--- config.mk ---
export PLATFORM = ihp-sg13g2
export DESIGN_NAME = xrs
export DESIGN_NICKNAME = d
export VERILOG_FILES = /design/src/rtl/xrs_pkg.sv /design/src/rtl/xrs_ext.sv /design/src/rtl/xrs.sv
export SDC_FILE = /design/constraint.sdc
export NUM_CORES = 2
export LEC_CHECK = 0
export BUFFER_PORTS_ARGS = -buffer_cell sg13g2_buf_2
export CORE_MARGIN = 22
export CORE_UTILIZATION = 55
export CTS_CLUSTER_DIAMETER = 150
export DETAILED_ROUTE_END_ITERATION = 8
export PLACE_DENSITY_LB_ADDON = 0.25
export SYNTH_ARGS = -nofsm -noshare
export SYNTH_HDL_FRONTEND = slang
export SYNTH_HIERARCHICAL = 1
export SYNTH_SLANG_ARGS = --single-unit
--- constraint.sdc ---
create_clock -name clk_i -period 2.1 [get_ports clk_i]
set_clock_uncertainty 0.1 [all_clocks]
set_input_delay 0.42 -clock clk_i [delete_from_list [all_inputs] [get_ports clk_i]]
set_output_delay 0.42 -clock clk_i [all_outputs]
set_load 0.1 [all_outputs]
--- src/rtl/xrs_pkg.sv ---
// Shared widths and the write-extension mode type for the XRS register file.
// The same-cycle write-to-read bypass is built only when XRS_BYPASS_EN is defined.
package xrs_pkg;

    localparam int XLEN   = 64;
    localparam int REG_AW = 5;
    localparam int NREGS  = 32;

    typedef enum logic [2:0] {
        NONE,
        SX8,
        SX16,
        SX32,
        SX64,
        ZX8,
        ZX16,
        ZX32
    } ext_mode_e;

    // Widen the low bits of d according to the selected extension mode.
    function automatic logic [XLEN-1:0] extend(input ext_mode_e mode, input logic [XLEN-1:0] d);
        logic [XLEN-1:0] r;
        r = '0;
        case (mode)
            SX8:     r = {{56{d[7]}}, d[7:0]};
            SX16:    r = {{48{d[15]}}, d[15:0]};
            SX32:    r = {{32{d[31]}}, d[31:0]};
            SX64:    r = d;
            ZX8:     r = {56'd0, d[7:0]};
            ZX16:    r = {48'd0, d[15:0]};
            ZX32:    r = {32'd0, d[31:0]};
            default: r = '0;
        endcase
        return r;
    endfunction

endpackage

--- src/rtl/xrs_ext.sv ---
// Write-strobe priority encoder and extension datapath for the XRS register file.
// Purely combinational; produces a write enable and the widened write data.
module xrs_ext
    import xrs_pkg::*;
(
    input  logic            sx8,
    input  logic            sx16,
    input  logic            sx32,
    input  logic            sx64,
    input  logic            zx8,
    input  logic            zx16,
    input  logic            zx32,
    input  logic [XLEN-1:0] din,
    output logic            we,
    output logic [XLEN-1:0] wdata
);

    ext_mode_e mode;

    // Wider sign-extending strobes win, then zero-extending ones from widest down.
    always_comb begin
        mode = NONE;
        if (sx64)       mode = SX64;
        else if (sx32)  mode = SX32;
        else if (sx16)  mode = SX16;
        else if (sx8)   mode = SX8;
        else if (zx32)  mode = ZX32;
        else if (zx16)  mode = ZX16;
        else if (zx8)   mode = ZX8;
    end

    assign we    = (mode != NONE);
    assign wdata = extend(mode, din);

endmodule

--- src/rtl/xrs.sv ---
// XRS: 32 x 64-bit register file, one extending write port, two registered read ports.
// Define XRS_BYPASS_EN to forward same-cycle write data to a matching read index.
module xrs
    import xrs_pkg::*;
(
    input  logic              clk_i,
    input  logic              reset_i,
    input  logic [REG_AW-1:0] rd_i,
    input  logic [XLEN-1:0]   rdat_i,
    input  logic              rsx8_i,
    input  logic              rsx16_i,
    input  logic              rsx32_i,
    input  logic              rsx64_i,
    input  logic              rzx8_i,
    input  logic              rzx16_i,
    input  logic              rzx32_i,
    input  logic [REG_AW-1:0] ra_i,
    input  logic [REG_AW-1:0] rb_i,
    output logic [XLEN-1:0]   rdata_o,
    output logic [XLEN-1:0]   rdatb_o
);

    logic [XLEN-1:0] regs [NREGS];

    logic            ext_we;
    logic [XLEN-1:0] ext_wdata;
    logic            wr_en;

    xrs_ext u_ext (
        .sx8   (rsx8_i),
        .sx16  (rsx16_i),
        .sx32  (rsx32_i),
        .sx64  (rsx64_i),
        .zx8   (rzx8_i),
        .zx16  (rzx16_i),
        .zx32  (rzx32_i),
        .din   (rdat_i),
        .we    (ext_we),
        .wdata (ext_wdata)
    );

    // x0 is never stored; reset swallows any write issued in the same cycle.
    assign wr_en = ext_we && !reset_i && (rd_i != '0);

    always_ff @(posedge clk_i) begin
        if (wr_en) begin
            regs[rd_i] <= ext_wdata;
        end
    end

    logic [1:0][REG_AW-1:0] raddr;
    assign raddr[0] = ra_i;
    assign raddr[1] = rb_i;

    generate
        for (genvar gi = 0; gi < 2; gi++) begin : g_rport
            logic [XLEN-1:0] rdat_next;
            logic [XLEN-1:0] rdat_reg;

            always_comb begin
                rdat_next = regs[raddr[gi]];
                if (raddr[gi] == '0) begin
                    rdat_next = '0;
                end
`ifdef XRS_BYPASS_EN
                else if (wr_en && (raddr[gi] == rd_i)) begin
                    rdat_next = ext_wdata;
                end
`endif
            end

            always_ff @(posedge clk_i) begin
                if (reset_i) begin
                    rdat_reg <= '0;
                end else begin
                    rdat_reg <= rdat_next;
                end
            end
        end
    endgenerate

    assign rdata_o = g_rport[0].rdat_reg;
    assign rdatb_o = g_rport[1].rdat_reg;

endmodule

== Yosys cells after proc, flatten, opt, wreduce, memory -nomap -nowiden ==
Memory sizes are Yosys's and may differ from the RTL's. A register that Yosys moved wholly into a read port is not among the register bits.
Cells that the tools add are included.
W data, S select, Z words.
Word-level totals
  bits in registers: 0
  bits in latches: 0
  memory bits (writable): 2048
  bits in read-only memories: 0
  input bits: 88
  output and inout bits: 128
  word-level logic and storage cells: 27
  memories: 1
Operators by class
  add/sub/neg operators: 0
  $mul: 0
  div/mod/pow operators: 0
  magnitude comparators: 0
  eq/ne operators: 7
  shift-type cells: 0
  muxes and demuxes: 10
  bitwise operators: 0
  reduce and logical (&&, ||, !) cells: 9
Memories
  regs: depth 32, bits a word 64, read ports 2, clocked after memory_dff 2, write ports 1, RTL line xrs.sv:23  | logic [XLEN-1:0] regs [NREGS];
Operator list (number)
  $pmux W64 S7: 1
  $mux W3: 7
  $eq A3 B3 Y1 const B: 4
  $logic_not A5 Y1: 2
  $eq A3 B2 Y1 const B: 2
  $reduce_bool A5 Y1: 1
  $reduce_or A2 Y1: 2
  $eq A3 B1 Y1 const B: 1
  $reduce_bool A3 Y1: 1
  $logic_and A1 B1 Y1: 2
  $mux W1: 2
  $logic_not A1 Y1: 1

== Depth between registers and ports, before layout ==
  depth in word-level cells: 12
  depth in mapped cells: 16
  gate-level depth less buffers: 10

== By module ==
Netlist, hierarchy kept.
By module, submodules not included
  xrs: times used 1, cells an instance 7784, area each 206419.8 um2, seq. area each 103464.3 um2
  xrs_ext: times used 1, cells an instance 177, area each 1616.6 um2, seq. area each 0.0 um2

== Worst setup path before layout ==
No wires, ideal clock.
  path type: input-to-reg
  start point: input rsx64_i
  end point: memory regs[2][13]
  library setup time: 0.122 ns
  arrival time: 1.837 ns
  required time: 1.878 ns
  setup slack: 0.041 ns
  stages on the path: 16
  path buffers: 7
  cells stage by stage: buf_4 > nor3_1 > o21ai_1 > buf_2 > nor3_2 > inv_1 > nor2b_2 > nor2b_2 > buf_8 > and3_2 > buf_8 > nand3b_1 > buf_4 > buf_16 > buf_16 > mux2_1
Between the ends
  cells in the longest elaborated chain, start to end: 6
  elaborated cells on any way between the ends: 14
  classes of those cells: eq/ne: 7; mux: 4; reduce/logical: 3
RTL lines
  from (decl): RTL line xrs.sv:13  | input logic rsx64_i,
  $mux W3: RTL line xrs_ext.sv:23  | if (sx64) mode = SX64;
  $reduce_bool A3 Y1: RTL line xrs_ext.sv:32  | assign we = (mode != NONE);
  net ext_we: RTL line xrs.sv:25  | logic ext_we;
  $logic_and A1 B1 Y1 (2 in a row): RTL line xrs.sv:43  | assign wr_en = ext_we && !reset_i && (rd_i != '0);
  $mux W1: RTL line xrs.sv:46  | if (wr_en) begin
  $mux W1 (implied by the code): RTL line xrs.sv:47  | regs[rd_i] <= ext_wdata;
  to (decl): RTL line xrs.sv:23
The timed path passes the listed nets, and every way through them passes these cells.

== Final worst setup path ==
  start point: input rzx16_i
  end point: memory regs[6][33]
Between the ends
  cells in the longest elaborated chain, start to end: 11
  elaborated cells on any way between the ends: 19
  classes of those cells: eq/ne: 7; mux: 9; reduce/logical: 3
RTL lines
  from (decl): RTL line xrs.sv:15  | input logic rzx16_i,
  $mux W3: RTL line xrs_ext.sv:28  | else if (zx16) mode = ZX16;
  $mux W3: RTL line xrs_ext.sv:27  | else if (zx32) mode = ZX32;
  $mux W3: RTL line xrs_ext.sv:26  | else if (sx8) mode = SX8;
  $mux W3: RTL line xrs_ext.sv:25  | else if (sx16) mode = SX16;
  $mux W3: RTL line xrs_ext.sv:24  | else if (sx32) mode = SX32;
  $mux W3: RTL line xrs_ext.sv:23
  $reduce_bool A3 Y1: RTL line xrs_ext.sv:32
  net ext_we: RTL line xrs.sv:25
  $logic_and A1 B1 Y1 (2 in a row): RTL line xrs.sv:43
  $mux W1: RTL line xrs.sv:46
  $mux W1 (implied by the code): RTL line xrs.sv:47
The timed path passes the listed nets, and every way through them passes these cells.

==> impl_metrics.csv <==
group,metric,value,unit
cells_and_area,fin_util,0.6809,
floorplan,die-area,434300,um2
logic_synthesis,ys_top_cells_by_area,"dfrbpq_1 (50%), mux2_1 (21%), mux4_1 (15%)",
cells_and_area,final_area,256400,um2
cells_and_area,syn2layout_area_growth,23.23,%
logic_synthesis,synth_top_area_frac,0.4973,
clock_network,cts_max_path_buffers,4,
global_routing,grt_pass1_wl,731500,um
timing,fin_ws,86.34,ps
critical_path,crit_end,"regs[6][33]$_DFFE_PP_",
floorplan,start_util,0.5525,
critical_path,rr_endpoint,"rdata_o[4]$_SDFF_PP0_",
critical_path,start_kind,"input pin",
timing,tightestPinTransition,537.7,ps
logic_synthesis,yosysUniqueCellTypes,37,
global_routing,grt-ovfl-total,0,
critical_path,r2r_setup_slack,740,ps
placed_design,placed_area,239600,um2
placed_design,dp_slack,-362.9,ps
route,drt_pass1_iterations,5,
floorplan,ioPinCount,216,
placed_design,gp_congestion,0.5262,
timing,max_freq,0.4966,GHz
route,drtIter0Drc,5414,
critical_path,cp-end-kind,"flip-flop",
min_path,worstHoldPathType,"reg -> reg",
critical_path,crit_fanout,6,
critical_path,r2r_cells,7,
floorplan,fp-row-count,162,
logic_synthesis,synthTopCellsByCount,"mux2_1 (2,376), dfrbpq_1 (2,112), mux4_1 (821)",
placed_design,hpwlAfterDp,397300,um
logic_synthesis,ys_warn_count,5,
timing,timing.final.crit_share,0.9589,
critical_path,worstReg2RegStart,"regs[31][4]$_DFFE_PP_",
power_and_ir_drop,power_density,488.6,nW/um2
clock_network,htreeDepth,6,
logic_synthesis,synth.largest_area_cell,"dfrbpq_1",
cells_and_area,regArea,103500,um2
timing,rsz0062_at_grt,"no",
clock_network,clkLatencyLatePin,470,ps
route,ant_nets,0,
critical_path,crit_start,"rzx16_i",
timing,min_period,2014,ps
route,wire_per_inst,45.20,um
clock_network,clk_pin_slew,20,ps
floorplan,die_h,659.0,um
global_routing,grt_max_degree,17,
route,drc_errors,0,
floorplan,die_width,659.0,um
global_routing,antenna_found_initial,4,
clock_network,postCtsSetupRepairBufs,0,
floorplan,nWellTaps,0,
critical_path,worstSetupPathType,"in -> reg",
timing,setup_tns,0,ps
power_and_ir_drop,vdd_drop_max,9.689,mV
logic_synthesis,synthesis.area,208000,um2
critical_path,required,2340,ps
logic_synthesis,seq_area_frac_synth,0.4973,
placed_design,io_buffers,215,
clock_network,cts_hold_buf,0,
clock_network,clock_sinks,2112,
global_routing,grt_usage,0.1492,
route,wirelength,520200,um
route,vias,78620,
logic_synthesis,ys_ff_latch,2112,
cells_and_area,multi_input_area,89960,um2
logic_synthesis,synth_cells,7961,
route,vias_per_cell,6.832,
clock_network,cts_buffers,345,
cells_and_area,final_layout_size_suffix_gt1_frac,0.1584,
cells_and_area,final_net_count,11570,
cells_and_area,layoutNonFillerInstCount,11510,
timing,whs,219.6,ps
job,maxCapViolations,0,
clock_network,cts_tree,"built",
power_and_ir_drop,p_leak,9860,nW
floorplan,coreArea,376500,um2
timing,drv_slew,0,
timing,setup-violations-final,0,
status,status,"complete, but fails checks",
clock_network,root_buffer,"buf_16",
logic_synthesis,ys.flop_type,"dfrbpq_1",
timing,max_slew_margin,0.7856,
logic_synthesis,avgSynthCellArea,26.13,um2
status,violations,"fanout limit",
placed_design,dpl.cell_count,11130,
timing,hold_violations,0,
cells_and_area,nFillCells,15520,
logic_synthesis,synth.most_common_cell,"mux2_1",
clock_network,cts-resized-gates,0,
timing,drv_fanout,1,
critical_path,cp.arrival,2260,ps
global_routing,grt_pass1_vias,80510,
power_and_ir_drop,finalPower,125.3,mW
## final cells by class
cell class                 count  share of cell area
antenna                        6           0.0001274
clock buffer                 369             0.06529
inverter                      50            0.001069
multi-input combinational   4834              0.3509
sequential                  2112              0.4036
tie                         2112             0.05979
timing repair buffer        2025              0.1192
## per-layer routing
metal	up-vias	track usage	wire [um]
Metal4	56	0.009735	25230
Metal1	37630	-	-
Metal3	2890	0.2451	234000
Metal5	-	0.0004009	1543
Metal2	38040	0.3520	259500
## placed cells by master, fill, tap and decap left out, drive strengths merged
cell type	Yosys	routed
mux4	821	821
mux2	2376	2376
antennanp	0	6
nand2b	32	32
nand3	13	13
nor3	67	67
a21oi	171	171
nand3b	4	4
nor2b	130	130
nor4	1	1
and2	9	9
nand4	1	1
o21ai	322	322
inv	50	50
nand2	280	280
or3	21	21
or2	9	9
and3	3	3
or4	1	1
a221oi	147	147
a21o	28	28
buf	964	2394
tiehi	1	2112
a22oi	217	217
nor2	181	181
dfrbpq	2112	2112
## sequential cells by signal, summed over array words and instances (netlist names)
signal,cells
regs,1984
rdata_o,64
rdatb_o,64
## report_power, final
group | switching, mW | internal (mW) | total [mW]
logic | 7.38 | 10.2 | 17.6
registers | 4.22 | 64.9 | 69.1
clock network | 13.0 | 25.6 | 38.6
## worst max-delay path: stages
cell and delay [ps]:
buf_2 70, nand2b_1 110, a21oi_1 140, nor3_2 90, buf_8 90, inv_1 110, nor2b_2 150, and2_1 170
nand2_2 130, nor2_2 250, buf_8 160, buf_2 170, mux2_1 190
## logic make-up (layout without fill, tap and decap cells)
kind of cell	count (synthesis)	after routing	synth area share
other	1	2118	0.00003489
multiplexers	3197	3197	0.3576
AND/OR/NAND/NOR	752	752	0.03002
buffers and inverters	1014	2444	0.07023
flip-flops	2112	2112	0.4973
AO/OA/AOI/OAI	885	885	0.04478
## worst min path at each step
stage,startpoint,endpoint,slack [ps],depth (start not counted)
global placement,regs[9][26]$_DFFE_PP_,regs[9][26]$_DFFE_PP_,200,2
finish,regs[9][26]$_DFFE_PP_,regs[9][26]$_DFFE_PP_,220,2
global route,rdat_i[2],regs[4][2]$_DFFE_PP_,60,4
floorplan,regs[8][26]$_DFFE_PP_,regs[8][26]$_DFFE_PP_,190,2
CTS,rdat_i[3],regs[2][3]$_DFFE_PP_,60,4
detailed placement,regs[9][26]$_DFFE_PP_,regs[9][26]$_DFFE_PP_,210,2
(Power assumes the default switching activity.)
